===== src/rtl/lieat_axi_rd_pkg.sv =====
// Shared FSM encodings and response codes for the refill read responder.
package lieat_axi_rd_pkg;

    localparam int unsigned ST_W     = 6;
    localparam int unsigned IDLE_B   = 0;
    localparam int unsigned WAIT_B   = 1;
    localparam int unsigned RD_LO_B  = 2;
    localparam int unsigned RD_HI_B  = 3;
    localparam int unsigned CAP_B    = 4;
    localparam int unsigned RESP_B   = 5;

    typedef enum logic [ST_W-1:0] {
        ST_IDLE  = 6'b000001,
        ST_WAIT  = 6'b000010,
        ST_RD_LO = 6'b000100,
        ST_RD_HI = 6'b001000,
        ST_CAP   = 6'b010000,
        ST_RESP  = 6'b100000
    } state_e;

    localparam logic [1:0] RESP_OKAY   = 2'b00;
    localparam logic [1:0] RESP_DECERR = 2'b11;

endpackage


===== src/rtl/lieat_axi_rd_slave_if.sv =====
// AR/R channel bundle; rresp exists only with LIEAT_AXI_RD_SLAVE_DECERR_EN.
interface lieat_axi_rd_slave_if #(
    parameter int unsigned XLEN = 32
);
    logic [XLEN-1:0] araddr;
    logic            arvalid;
    logic            arready;
    logic [63:0]     rdata;
    logic            rvalid;
    logic            rready;
`ifdef LIEAT_AXI_RD_SLAVE_DECERR_EN
    logic [1:0]      rresp;
`endif

    modport master (
        output araddr, arvalid, rready,
        input  arready, rdata, rvalid
`ifdef LIEAT_AXI_RD_SLAVE_DECERR_EN
        , input rresp
`endif
    );

    modport slave (
        input  araddr, arvalid, rready,
        output arready, rdata, rvalid
`ifdef LIEAT_AXI_RD_SLAVE_DECERR_EN
        , output rresp
`endif
    );
endinterface


===== src/rtl/lieat_axi_rd_reqbuf.sv =====
// One-entry valid/ready request buffer; holds the address (and range-error bit
// when LIEAT_AXI_RD_SLAVE_DECERR_EN is defined).
module lieat_axi_rd_reqbuf #(
    parameter int unsigned XLEN = 32
) (
    input  logic            clock,
    input  logic            reset,
    input  logic            in_valid,
    output logic            in_ready,
    input  logic [XLEN-1:0] in_addr,
    input  logic            pop,
    output logic            buf_valid,
    output logic [XLEN-1:0] buf_addr
`ifdef LIEAT_AXI_RD_SLAVE_DECERR_EN
    , input  logic          in_err
    , output logic          buf_err
`endif
);

    logic push;

    assign in_ready = ~buf_valid;
    assign push     = in_valid & in_ready;

    // Pop clears, push (which cannot coincide with a pop) loads afterwards.
    always_ff @(posedge clock or posedge reset) begin
        if (reset) begin
            buf_valid <= 1'b0;
            buf_addr  <= '0;
`ifdef LIEAT_AXI_RD_SLAVE_DECERR_EN
            buf_err   <= 1'b0;
`endif
        end else begin
            if (pop) buf_valid <= 1'b0;
            if (push) begin
                buf_valid <= 1'b1;
                buf_addr  <= in_addr;
`ifdef LIEAT_AXI_RD_SLAVE_DECERR_EN
                buf_err   <= in_err;
`endif
            end
        end
    end

endmodule


===== src/rtl/lieat_axi_rd_slave.sv =====
// Single-beat 64-bit read responder over a 32-bit, 1-cycle-latency SRAM.
// Optional macro LIEAT_AXI_RD_SLAVE_DECERR_EN adds rresp and out-of-range DECERR.
module lieat_axi_rd_slave
    import lieat_axi_rd_pkg::*;
#(
    parameter int unsigned     XLEN     = 32,
    parameter int unsigned     MEM_AW   = 16,
    parameter logic [XLEN-1:0] MEM_BASE = 32'h8000_0000,
    parameter int unsigned     LATENCY  = 0
) (
    input  logic              clock,
    input  logic              reset,
    lieat_axi_rd_slave_if.slave axi,
    output logic              mem_ren,
    output logic [MEM_AW-1:0] mem_addr,
    input  logic [31:0]       mem_rdata
);

    localparam int unsigned      CNT_W = 4;
    localparam logic [CNT_W-1:0] LAT_C = CNT_W'(LATENCY);

    state_e            state;
    logic              buf_valid;
    logic [XLEN-1:0]   buf_addr;
    logic [XLEN-1:0]   buf_off;
    logic [MEM_AW-1:0] buf_widx;
    logic              start_err;
    logic              pop;
    logic [MEM_AW-1:0] act_widx;
    logic              act_err;
    logic [CNT_W-1:0]  cnt;
    logic [63:0]       rdata;
    logic              rvalid;

`ifdef LIEAT_AXI_RD_SLAVE_DECERR_EN
    localparam logic [XLEN:0] LIMIT = {1'b0, MEM_BASE} + ((XLEN+1)'(1) << (MEM_AW + 2));
    logic       ar_err;
    logic       buf_err;
    logic [1:0] rresp;

    assign ar_err    = (axi.araddr < MEM_BASE) || ({1'b0, axi.araddr} >= LIMIT);
    assign start_err = buf_err;
    assign axi.rresp = rresp;
`else
    assign start_err = 1'b0;
`endif

    lieat_axi_rd_reqbuf #(.XLEN(XLEN)) u_reqbuf (
        .clock     (clock),
        .reset     (reset),
        .in_valid  (axi.arvalid),
        .in_ready  (axi.arready),
        .in_addr   (axi.araddr),
        .pop       (pop),
        .buf_valid (buf_valid),
        .buf_addr  (buf_addr)
`ifdef LIEAT_AXI_RD_SLAVE_DECERR_EN
        , .in_err  (ar_err)
        , .buf_err (buf_err)
`endif
    );

    // Word index of the buffered request relative to the SRAM base.
    assign buf_off  = buf_addr - MEM_BASE;
    assign buf_widx = MEM_AW'(buf_off >> 2);

    // Pop from IDLE, or straight out of RESP on the R handshake (no IDLE bubble).
    assign pop = buf_valid & (state[IDLE_B] | (state[RESP_B] & axi.rready));

    assign axi.rvalid = rvalid;
    assign axi.rdata  = rdata;

    // Sequencer: state, SRAM strobes and response registers.
    always_ff @(posedge clock or posedge reset) begin
        if (reset) begin
            state    <= ST_IDLE;
            act_widx <= '0;
            act_err  <= 1'b0;
            cnt      <= '0;
            rdata    <= '0;
            rvalid   <= 1'b0;
            mem_ren  <= 1'b0;
            mem_addr <= '0;
`ifdef LIEAT_AXI_RD_SLAVE_DECERR_EN
            rresp    <= RESP_OKAY;
`endif
        end else begin
            unique case (state)
                ST_IDLE: ;
                ST_WAIT: begin
                    cnt <= cnt - CNT_W'(1);
                    if (cnt == CNT_W'(1)) begin
                        if (act_err) begin
                            state  <= ST_RESP;
                            rvalid <= 1'b1;
                            rdata  <= '0;
`ifdef LIEAT_AXI_RD_SLAVE_DECERR_EN
                            rresp  <= RESP_DECERR;
`endif
                        end else begin
                            state    <= ST_RD_LO;
                            mem_ren  <= 1'b1;
                            mem_addr <= act_widx;
                        end
                    end
                end
                ST_RD_LO: begin
                    state    <= ST_RD_HI;
                    mem_addr <= act_widx + MEM_AW'(1);
                end
                ST_RD_HI: begin
                    state       <= ST_CAP;
                    mem_ren     <= 1'b0;
                    rdata[31:0] <= mem_rdata;
                end
                ST_CAP: begin
                    state        <= ST_RESP;
                    rdata[63:32] <= mem_rdata;
                    rvalid       <= 1'b1;
`ifdef LIEAT_AXI_RD_SLAVE_DECERR_EN
                    rresp        <= RESP_OKAY;
`endif
                end
                ST_RESP: begin
                    if (axi.rready) begin
                        state  <= ST_IDLE;
                        rvalid <= 1'b0;
                    end
                end
                default: state <= ST_IDLE;
            endcase

            if (pop) begin
                act_widx <= buf_widx;
                act_err  <= start_err;
                cnt      <= LAT_C;
                if (LATENCY != 0) begin
                    state <= ST_WAIT;
                end else if (start_err) begin
                    state  <= ST_RESP;
                    rvalid <= 1'b1;
                    rdata  <= '0;
`ifdef LIEAT_AXI_RD_SLAVE_DECERR_EN
                    rresp  <= RESP_DECERR;
`endif
                end else begin
                    state    <= ST_RD_LO;
                    mem_ren  <= 1'b1;
                    mem_addr <= buf_widx;
                end
            end
        end
    end

endmodule


===== src/flat_wrapper.sv =====
// flat-port wrapper written by rule: the top's interface ports become plain ports
module lieat_axi_rd_slave_flat import lieat_axi_rd_pkg::*;
#(
    parameter int unsigned     XLEN     = 32,
    parameter int unsigned     MEM_AW   = 16,
    parameter logic [XLEN-1:0] MEM_BASE = 32'h8000_0000,
    parameter int unsigned     LATENCY  = 0
)
  (clock, reset, mem_ren, mem_addr, mem_rdata, axi_araddr, axi_arvalid, axi_rready, axi_arready, axi_rdata, axi_rvalid);
  lieat_axi_rd_slave_if #(.XLEN(XLEN)) axi_i ();
  input  logic clock;
  input  logic reset;
  output logic mem_ren;
  output logic [MEM_AW-1:0] mem_addr;
  input  logic [31:0] mem_rdata;
  input wire logic [$bits(axi_i.araddr)-1:0] axi_araddr;
  input wire logic [$bits(axi_i.arvalid)-1:0] axi_arvalid;
  input wire logic [$bits(axi_i.rready)-1:0] axi_rready;
  output wire logic [$bits(axi_i.arready)-1:0] axi_arready;
  output wire logic [$bits(axi_i.rdata)-1:0] axi_rdata;
  output wire logic [$bits(axi_i.rvalid)-1:0] axi_rvalid;
  assign axi_i.araddr = axi_araddr;
  assign axi_i.arvalid = axi_arvalid;
  assign axi_i.rready = axi_rready;
  assign axi_arready = axi_i.arready;
  assign axi_rdata = axi_i.rdata;
  assign axi_rvalid = axi_i.rvalid;
  lieat_axi_rd_slave #(.XLEN(XLEN), .MEM_AW(MEM_AW), .MEM_BASE(MEM_BASE), .LATENCY(LATENCY)) u_core (.clock(clock), .reset(reset), .axi(axi_i), .mem_ren(mem_ren), .mem_addr(mem_addr), .mem_rdata(mem_rdata));
endmodule

===== config.mk =====
export PLATFORM = ihp-sg13g2
export DESIGN_NAME = lieat_axi_rd_slave_flat
export DESIGN_NICKNAME = d
export VERILOG_FILES = /design/src/rtl/lieat_axi_rd_pkg.sv /design/src/rtl/lieat_axi_rd_slave_if.sv /design/src/rtl/lieat_axi_rd_reqbuf.sv /design/src/rtl/lieat_axi_rd_slave.sv /design/src/flat_wrapper.sv
export SDC_FILE = /design/constraint.sdc
export NUM_CORES = 1
export LEC_CHECK = 0
export ABC_CLOCK_PERIOD_IN_PS = 2600
export BUFFER_PORTS_ARGS = -buffer_cell sg13g2_buf_2
export CORE_MARGIN = 22
export CORE_UTILIZATION = 47
export CTS_CLUSTER_DIAMETER = 200
export DETAILED_ROUTE_END_ITERATION = 7
export PLACE_DENSITY = 0.75
export SLEW_MARGIN = 0
export SYNTH_ARGS = -nofsm -noshare
export SYNTH_HDL_FRONTEND = slang
export SYNTH_SLANG_ARGS = --single-unit

===== constraint.sdc =====
create_clock -name clock -period 2.6 [get_ports clock]
set_clock_uncertainty 0.15 [all_clocks]
set_input_delay 0.39 -clock clock [delete_from_list [all_inputs] [get_ports clock]]
set_output_delay 0.39 -clock clock [all_outputs]
set_load 0.02 [all_outputs]

== Word-level counts from Yosys, hierarchy flattened ==
Cells that the tools add are included.

* Register bits after elaboration: 127
* Input bits: 68
* Logic and storage cells: 54

* $add $sub $neg: 3
* Equal/unequal tests: 11
* Mux-type cells: 16
* Bitwise operators: 5
* Reductions and logical operators: 9

{| class="wikitable"
|+ Operator list
! cell !! number
|-
| $pmux 6 s6 || 1
|-
| $mux 16 || 2
|-
| $pmux 16 s2 || 1
|-
| $mux 6 || 3
|-
| $sub 18x1->18 const B || 1
|-
| $add 16x1->16 const B || 1
|-
| $mux 4 || 2
|-
| $eq 6x1->1 const B || 1
|-
| $eq 6x2->1 const B || 1
|-
| $eq 6x3->1 const B || 1
|-
| $eq 6x4->1 const B || 1
|-
| $eq 6x5->1 const B || 1
|-
| $eq 6x6->1 const B || 1
|-
| $reduce_and 2->1 || 3
|-
| $reduce_bool 2->1 || 3
|-
| $reduce_bool 3->1 || 2
|-
| $mux 1 || 5
|-
| $eq 4x1->1 const B || 1
|-
| $pmux 1 s2 || 2
|-
| $sub 4x1->4 const B || 1
|-
| $and 1x1->1 || 3
|-
| $ne 3x1->1 const B || 1
|-
| $ne 3x2->1 const B || 1
|-
| $reduce_and 3->1 || 1
|-
| other kinds (4) || 4
|}

== Logic depth before layout (Yosys ltp) ==
Gate-level depths: netlist of run 1.

* Depth in word-level cells: 5
* Mapped depth: 8

== Modules after synthesis ==
A second synthesis of run 1 with hierarchy kept.

* Cells, all modules: 384
* Area, all modules: 10113.2 um^2

{| class="wikitable"
|+ By module, submodules not included
! module !! times used !! cells an instance !! area an instance (um^2) !! seq. area each (um^2)
|-
| lieat_axi_rd_slave || 1 || 310 || 7709.1 || 5045.8
|-
| lieat_axi_rd_reqbuf || 1 || 74 || 2404.1 || 1616.6
|}

== Worst setup path before layout of run 1 ==
Ideal clock, no wire load.

* Kind: input to register
* From: in axi_rready
* To: reg u_core.mem_addr[14]
* Library setup time: 130 ps
* Data arrival time: 1105 ps
* Data required time: 2320 ps
* Setup slack: 1215 ps
* Cell stages on the path: 8
* Path buffers: 2
* Path through: nand2_1 > a21o_1 > buf_8 > inv_1 > buf_4 > nor4_1 > nand2b_1 > a22oi_1

* Cells in the longest elaborated chain, start to end: 5

{| class="wikitable"
|+ Ends and longest elaborated chain
! what !! RTL line !! RTL
|-
| from (decl) || flat_wrapper.sv:18 || <nowiki>input wire logic [$bits(axi_i.rready)-1:0] axi_rready;</nowiki>
|-
| $and 1x1->1 (*) || lieat_axi_rd_slave.sv:68 || <nowiki>assign pop = buf_valid & (state[IDLE_B] | (state[RESP_B] & axi.rready));</nowiki>
|-
| $or 1x1->1 (*) || lieat_axi_rd_slave.sv:68 ||
|-
| $and 1x1->1 (*) || lieat_axi_rd_slave.sv:68 ||
|-
| $ne 3x1->1 (no line) or $reduce_bool 3->1 (tied branches) || n/a ||
|-
| $reduce_and 2->1 (no line) || n/a ||
|-
| to (signal assigned) || lieat_axi_rd_slave.sv:103 || <nowiki>mem_addr <= act_widx;</nowiki>
|-
| to (signal assigned) || lieat_axi_rd_slave.sv:109 || <nowiki>mem_addr <= act_widx + MEM_AW'(1);</nowiki>
|-
| to (signal assigned) || lieat_axi_rd_slave.sv:149 || <nowiki>mem_addr <= buf_widx;</nowiki>
|-
| to (decl) || lieat_axi_rd_slave.sv:15 || <nowiki>output logic [MEM_AW-1:0] mem_addr,</nowiki>
|}

Every way passes the cells marked *; elsewhere a longest branch is shown, timed or not.
A chain may end at the register's enable or synchronous reset.

== Final worst setup path of run 1 ==
* From: reg u_core.state[5]
* To: reg u_core.mem_addr[6]

* Cells in the longest elaborated chain, start to end: 5

{| class="wikitable"
|+ Ends and longest elaborated chain
! what !! RTL line !! RTL
|-
| from (decl) || lieat_axi_rd_slave.sv:22 || <nowiki>state_e state;</nowiki>
|-
| from (signal assigned) || lieat_axi_rd_slave.sv:76 || <nowiki>state <= ST_IDLE;</nowiki>
|-
| from (signal assigned) || lieat_axi_rd_slave.sv:94 || <nowiki>state <= ST_RESP;</nowiki>
|-
| from (signal assigned) || lieat_axi_rd_slave.sv:101 || <nowiki>state <= ST_RD_LO;</nowiki>
|-
| $and 1x1->1 || lieat_axi_rd_slave.sv:68 ||
|-
| $or 1x1->1 || lieat_axi_rd_slave.sv:68 ||
|-
| $and 1x1->1 || lieat_axi_rd_slave.sv:68 ||
|-
| $ne 3x1->1 (no line) or $reduce_bool 3->1 (tied branches) || n/a ||
|-
| $reduce_and 2->1 (no line) || n/a ||
|}

Several ways; a longest one is shown, not always the timed one.

==> results of run 1 <==
[area by class of cell]
type	instances	area [um2]	share of cell area, %
multi-input cells	215	2840	23.6
repair buffers	224	2300	19.1
clock buffers	49	856	7.11
flip-flops and latches	120	5880	48.8
inverters	21	129	1.07
clock inverters	8	43.5	0.362
[power by group]
part,switching (uW),internal (uW)
combinational,1110,1010
sequential,365,3750
clock,545,920
[state kept, by name (all words and copies together) (netlist names)]
name                       count
u_core.u_reqbuf.buf_valid      1
u_core.axi.rdata              64
u_core.state                   5
u_core.act_widx               16
u_core.mem_addr               16
u_core.u_reqbuf.buf_addr      16
u_core.mem_ren                 1
u_core.axi.rvalid              1
[layer usage]
metal | part of all wire, % | vias up | global-route usage (%)
Metal5 | 0 | - | 0
Metal4 | 2.3 | 0 | 0
Metal3 | 41 | 58 | 11.4
Metal2 | 57 | 1718 | 19.3
Metal1 | - | 1948 | -
[through the flow]
stage,hold slack [ns],setup WS (ns)
3_3_place_gp,0.116,0.710
2_1_floorplan,0.113,0.800
5_1_grt,0.00473,0.675
6_report,0.0319,0.849
3_5_place_dp,0.128,0.676
4_1_cts,0.000813,0.858
[how the worst min path moves through the flow]
stage | start | to | slack [ns] | depth (start not counted)
6_report | mem_rdata[2] | u_core.axi.rdata[34] | 0.03 | 2
5_1_grt | mem_rdata[2] | u_core.axi.rdata[2] | 0.005 | 2
4_1_cts | axi_araddr[9] | u_core.u_reqbuf.buf_addr[9] | 0.0008 | 2
3_5_place_dp | u_core.u_reqbuf.buf_addr[11] | u_core.act_widx[9] | 0.13 | 2
3_3_place_gp | u_core.u_reqbuf.buf_addr[11] | u_core.act_widx[9] | 0.12 | 2
2_1_floorplan | u_core.u_reqbuf.buf_addr[16] | u_core.act_widx[14] | 0.11 | 2
[kinds of logic after synthesis]
logic type	after synthesis	share of synthesized area (%)
flops	120	65.2
mux	89	17.9
simple gates	76	7.74
compound gates	48	5.45
buf+inv	39	3.40
xor+xnor	2	0.322
[critical path, delay by kind of cell, from the launching register on]
kind | cells | cell delay [ns]
buf+inv | 3 | 0.57
flops | 1 | 0.25
simple gates | 2 | 0.23
mux | 1 | 0.21
compound gates | 1 | 0.20
[layout by cell type (no fill, tap or decap), types with 2 or more instances in the layout]
cell           instances
dfrbpq_1             120
mux2_1                88
a21oi_1               16
nand2b_1               3
inv_1                 27
buf_4                 33
nand2_1               17
nand3b_1               3
a21o_1                 3
nor3_1                 5
nor4_1                 3
buf_1                 42
buf_8                 16
or2_1                  3
nor2b_1                2
o21ai_1               18
and2_1                 3
a22oi_1                4
nand4_1                7
nand3_1                6
and4_1                 2
and3_1                 2
nor2_1                16
buf_2                135
a221oi_1               7
dlygate4sd3_1         47
==> out/qor.yml, run 1 <==
routing:
  drc: 0
  route.metal4.wl_um: 442
  avgViaCountPerCell: 5.85
  wirelength_um: 19100
  ant_nets: 0
  drtPass1Iterations: 4
  wl_metal2_um: 10900
  via_count: 3724
  wire_per_inst_um: 30.0
  wl_metal3_um: 7820
  first_iter_violations: 140
timing:
  drv_fanout: 1
  drv_slew: 0
  finalCriticalPeriod_ns: 1.75
  worstMarginPinSlew_ns: 0.525
  finalHoldViolCount: 0
  finalSetupTns_ns: 0
  setup_violations: 0
  rsz0062_at_grt: "no"
  final.period_utilization_pct: 67.3
  slew_headroom_pct: 79.1
  clock.fmax_mhz: 571
grt:
  track_usage_pct: 7.44
  antenna_found_initial: 0
  grt_pass1_wl_um: 27700
  grt_max_degree: 17
  grt_pass1_vias: 3864
  grt_overflow: 0
clock_network:
  path_clk_slew_ns: 0.04
  cts.htree.levels: 5
  hold_buffers: 16
  cts.path.max_buffers: 3
  root_buffer: "buf_4"
  cts_made_buffers: 49
  cts_setup_buffers: 0
  cts_tree: "built"
  cts_resized: 0
  worstSkewPairLatency_ns: 0.42
  cts.sinks: 120
finish:
  fillers: 854
  design_area_mm2: 0.0120
  diodes: 0
  final_core_utilization_pct: 64.0
  fin_cells: 637
  fin_nets: 699
  syn_to_final_growth_pct: 33.5
  layout-drive-gt1-share_pct: 29.8
setup_path:
  crit_path_top_delay_cell: "dfrbpq_1"
  endpoint: "u_core.mem_addr[6]"
  crit_arrival_ns: 1.90
  required_ns: 2.75
  reg2reg_depth: 7
  r2r_slack_ns: 0.85
  r2r-end: "u_core.mem_addr[6]"
  r2r_start: "u_core.state[5]"
  worstSetupStartpointType: "flip-flop"
  max_stage_delay_ns: 0.25
  cpMostUsedCell: "buf_1"
  crit_path_max_fanout: 8
  worstPathCellList: "nand2_1, a21o_1, buf_1, buf_1, nand2_1, buf_1, mux2_1"
  endpoint_kind: "flip-flop"
  startpoint: "u_core.state[5]"
  crit_type: "flip-flop to flip-flop"
logic_synthesis:
  synth_fp_nets: 442
  synth_top_area_cell: "dfrbpq_1"
  seq_area_frac_synth_pct: 65.2
  ys_top_cells_by_count: "dfrbpq_1 (120), mux2_1 (88), inv_1 (20)"
  synth-seq-cells: 120
  synth_most_common_cell: "dfrbpq_1"
  synth_cell_types: 33
  synth.area.top_cells: "dfrbpq_1 (65%), mux2_1 (18%), o21ai_1 (1.8%), a21oi_1 (1.6%), nand2_1 (1.4%)"
  synthCells: 374
  synth.top_cell.area_share_pct: 65.2
  synth_area_per_cell_um2: 24.1
  netlist_area_mm2: 0.00902
  ys.flop_type: "dfrbpq_1"
  yosysWarnings: 1
place:
  dpl.cell_count: 533
  dpl_cell_area_mm2: 0.0104
  place_congestion: 0.555
  portBuffers: 134
  hpwl_um: 13600
run_status:
  outcome: "finished with violations"
  violations: "max-fanout violations"
floorplan:
  std_cell_rows: 36
  core_region_area_mm2: 0.0188
  die_area_mm2: 0.0333
  start_util_pct: 48.0
  io_pins: 151
  tap-cell-count: 0
  die_h_um: 183
  die_w_um: 183
pwr:
  p_per_area_mw_per_mm2: 640
  power.leakage_uw: 0.527
  peakVddDrop_uv: 7320
  power_uw: 7700
min_path:
  min_path_type: "input pin to flip-flop"
flow_run:
  cap_violations: 0
Power figures use the tool's default switching activity.
==> run 2, diff against run 1 <==
--- a/config.mk
+++ b/config.mk
@@ -5,13 +5,14 @@
 export SDC_FILE = /design/constraint.sdc
 export NUM_CORES = 1
 export LEC_CHECK = 0
-export ABC_CLOCK_PERIOD_IN_PS = 2600
+export ABC_AREA = 1
+export ABC_CLOCK_PERIOD_IN_PS = 1430
 export BUFFER_PORTS_ARGS = -buffer_cell sg13g2_buf_2
 export CORE_MARGIN = 22
 export CORE_UTILIZATION = 47
 export CTS_CLUSTER_DIAMETER = 200
 export DETAILED_ROUTE_END_ITERATION = 7
-export PLACE_DENSITY = 0.75
+export PLACE_DENSITY = 0.76
 export SLEW_MARGIN = 0
 export SYNTH_ARGS = -nofsm -noshare
 export SYNTH_HDL_FRONTEND = slang
==> constraint.sdc (replaced) <==
create_clock -name clock -period 1.43 [get_ports clock]
set_clock_uncertainty 0.15 [all_clocks]
set_input_delay 0.2145 -clock clock [delete_from_list [all_inputs] [get_ports clock]]
set_output_delay 0.2145 -clock clock [all_outputs]
set_load 0.02 [all_outputs]
==> out/qor.yml, run 2 <==
floorplan:
  start_util_pct: 47.9
  io_pins: 151
  std_cell_rows: 36
  core_region_area_mm2: 0.0187
  tap-cell-count: 0
  die_area_mm2: 0.0332
  die_h_um: 182
  die_w_um: 182
finish:
  fillers: 892
  layout_commonest_cell: "buf_2"
  fin_nets: 847
  mostFrequentLayoutCells: "buf_2 (143), dfrbpq_1 (120), nand2_1 (96)"
  layout-drive-gt1-share_pct: 27.0
  largest_register: "u_core.axi.rdata"
  final_core_utilization_pct: 65.8
  largest_register_ff_count: 64
  diodes: 0
  syn_to_final_growth_pct: 37.3
routing:
  wire_per_inst_um: 25.7
  avgViaCountPerCell: 5.44
  drtPass1Iterations: 4
  via_count: 4271
  wirelength_um: 20200
  ant_nets: 0
  drc: 0
  first_iter_violations: 179
timing:
  finalSetupTns_ns: 0
  finalHoldViolCount: 0
  finalCriticalPeriod_ns: 1.33
  drv_fanout: 1
  final.period_utilization_pct: 93.4
  worstMarginPinSlew_ns: 0.224
  slew_headroom_pct: 91.1
  clock.fmax_mhz: 749
  setup_violations: 0
  drv_slew: 0
  hold_ws_ns: 0.139
setup_path:
  worstSetupStartpointType: "flip-flop"
  cp.depth: 7
  reg2reg_depth: 7
  required_ns: 1.58
  crit_path_top_delay_cell: "dlygate4sd3_1"
  cp_num_buf_inv: 4
  crit_path_max_fanout: 8
  max_stage_delay_ns: 0.38
  worstPathCellList: "inv_1, buf_1, nand2_1, buf_4, nor2_1, a21oi_1, dlygate4sd3_1"
  endpoint_kind: "flip-flop"
  crit_arrival_ns: 1.48
  crit_type: "flip-flop to flip-flop"
  critical_path.top_delay_family: "buffers and inverters"
pwr:
  power_uw: 13400
  power.leakage_uw: 0.500
  p_per_area_mw_per_mm2: 1090
  peakVddDrop_uv: 18200
logic_synthesis:
  synth_cell_types: 27
  netlist_area_mm2: 0.00898
  seq_area_frac_synth_pct: 65.5
  ys_top_cells_by_count: "dfrbpq_1 (120), nand2_1 (96), o21ai_1 (84)"
  synth_area_per_cell_um2: 18.3
  ys.flop_type: "dfrbpq_1"
  synthCells: 492
  yosysWarnings: 1
  synth-seq-cells: 120
  synth_fp_nets: 560
  synth_most_common_cell: "dfrbpq_1"
  synth.area.top_cells: "dfrbpq_1 (65%), o21ai_1 (8.5%), nand2_1 (7.8%), inv_1 (4.1%), mux2_1 (3.0%)"
  synth_top_area_cell: "dfrbpq_1"
  synth.top_cell.area_share_pct: 65.5
clock_network:
  cts.sinks: 120
  cts.path.max_buffers: 3
  worstSkewPairLatency_ns: 0.43
  cts_made_buffers: 49
  cts.htree.levels: 5
  path_clk_slew_ns: 0.04
  cts_tree: "built"
  root_buffer: "buf_4"
min_path:
  whs_path_depth: 2
  min_path_type: "flip-flop to flip-flop"
run_status:
  violations: "max-fanout violations"
  outcome: "finished with violations"
place:
  hpwl_um: 14400
  place_congestion: 0.580
  portBuffers: 134
grt:
  grt-busiest-layer: "Metal2"
  grt_overflow: 0
  use_metal4_pct: 0.0679
  grt_pass1_vias: 4469
  antenna_found_initial: 0
  grt_pass1_wl_um: 30900
  grt_max_degree: 17
  use_metal2_pct: 20.5
  track_usage_pct: 8.21
  grt_use_metal3_pct: 13.1
flow_run:
  cap_violations: 0
## run 2: layout make-up
type | count | area [um2] | area share (%)
flip-flops and latches | 120 | 5880 | 47.7
repair buffers | 258 | 2630 | 21.3
multi-input cells | 279 | 2520 | 20.5
clock buffers | 49 | 856 | 6.95
inverters | 71 | 403 | 3.27
clock inverters | 8 | 43.5 | 0.353
## run 2: logic make-up after synthesis
group | synth area share (%)
flops | 65.5
simple gates | 14.4
mux | 3.03
compound gates | 10.6
buf+inv | 6.49
## run 2: worst min-delay path: stages, from the launching register on
cell and delay [ns]:
dfrbpq_1 0.18, nand2_1 0.04, o21ai_1 0.04
## run 2: per-layer routing
| layer | vias up | routed length (um) |
|---|---|---|
| Metal5 | - | 0 |
| Metal4 | 0 | 240 |
| Metal3 | 61 | 9030 |
| Metal2 | 1956 | 10900 |
| Metal1 | 2254 | - |
## run 2: path summary, 6_finish.rpt
path / from / end / slack, ns
max: u_core.u_reqbuf.buf_valid / u_core.u_reqbuf.buf_addr[17] / 0.1
min: u_core.axi.rdata[6] / u_core.axi.rdata[6] / 0.14
max reg2reg: u_core.u_reqbuf.buf_valid / u_core.u_reqbuf.buf_addr[17] / 0.1
min reg2reg: u_core.axi.rdata[6] / u_core.axi.rdata[6] / 0.14
max in group asynchronous: reset / u_core.state[3] / 0.43
min in group asynchronous: reset / u_core.u_reqbuf.buf_addr[16] / 0.24
## run 2: power by group
group	switching, uW	total (uW)	internal (uW)
clock network	1010	2690	1670
registers	522	7130	6610
logic	2110	3610	1500
## run 2: timing repair
| action | 4_1_cts | 5_1_grt |
|---|---|---|
| hold buffers | 52 | 0 |
| gates resized for setup | 0 | 4 |
| setup buffers | 0 | 3 |
| hold endpoints to repair | 87 | 0 |
| endpoints found under the setup margin | 0 | 24 |
## run 2: stage by stage
| step | setup slack [ns] | area (um2) | instances |
|---|---|---|---|
| floorplan | 0.257 | 8980 | 492 |
| global placement | 0.0841 | 10500 | 673 |
| detailed placement | 0.0590 | 10500 | 673 |
| CTS | 0.0342 | 12300 | 782 |
| global route | -0.0209 | 12300 | 785 |
| finish | 0.0951 | 12300 | 785 |
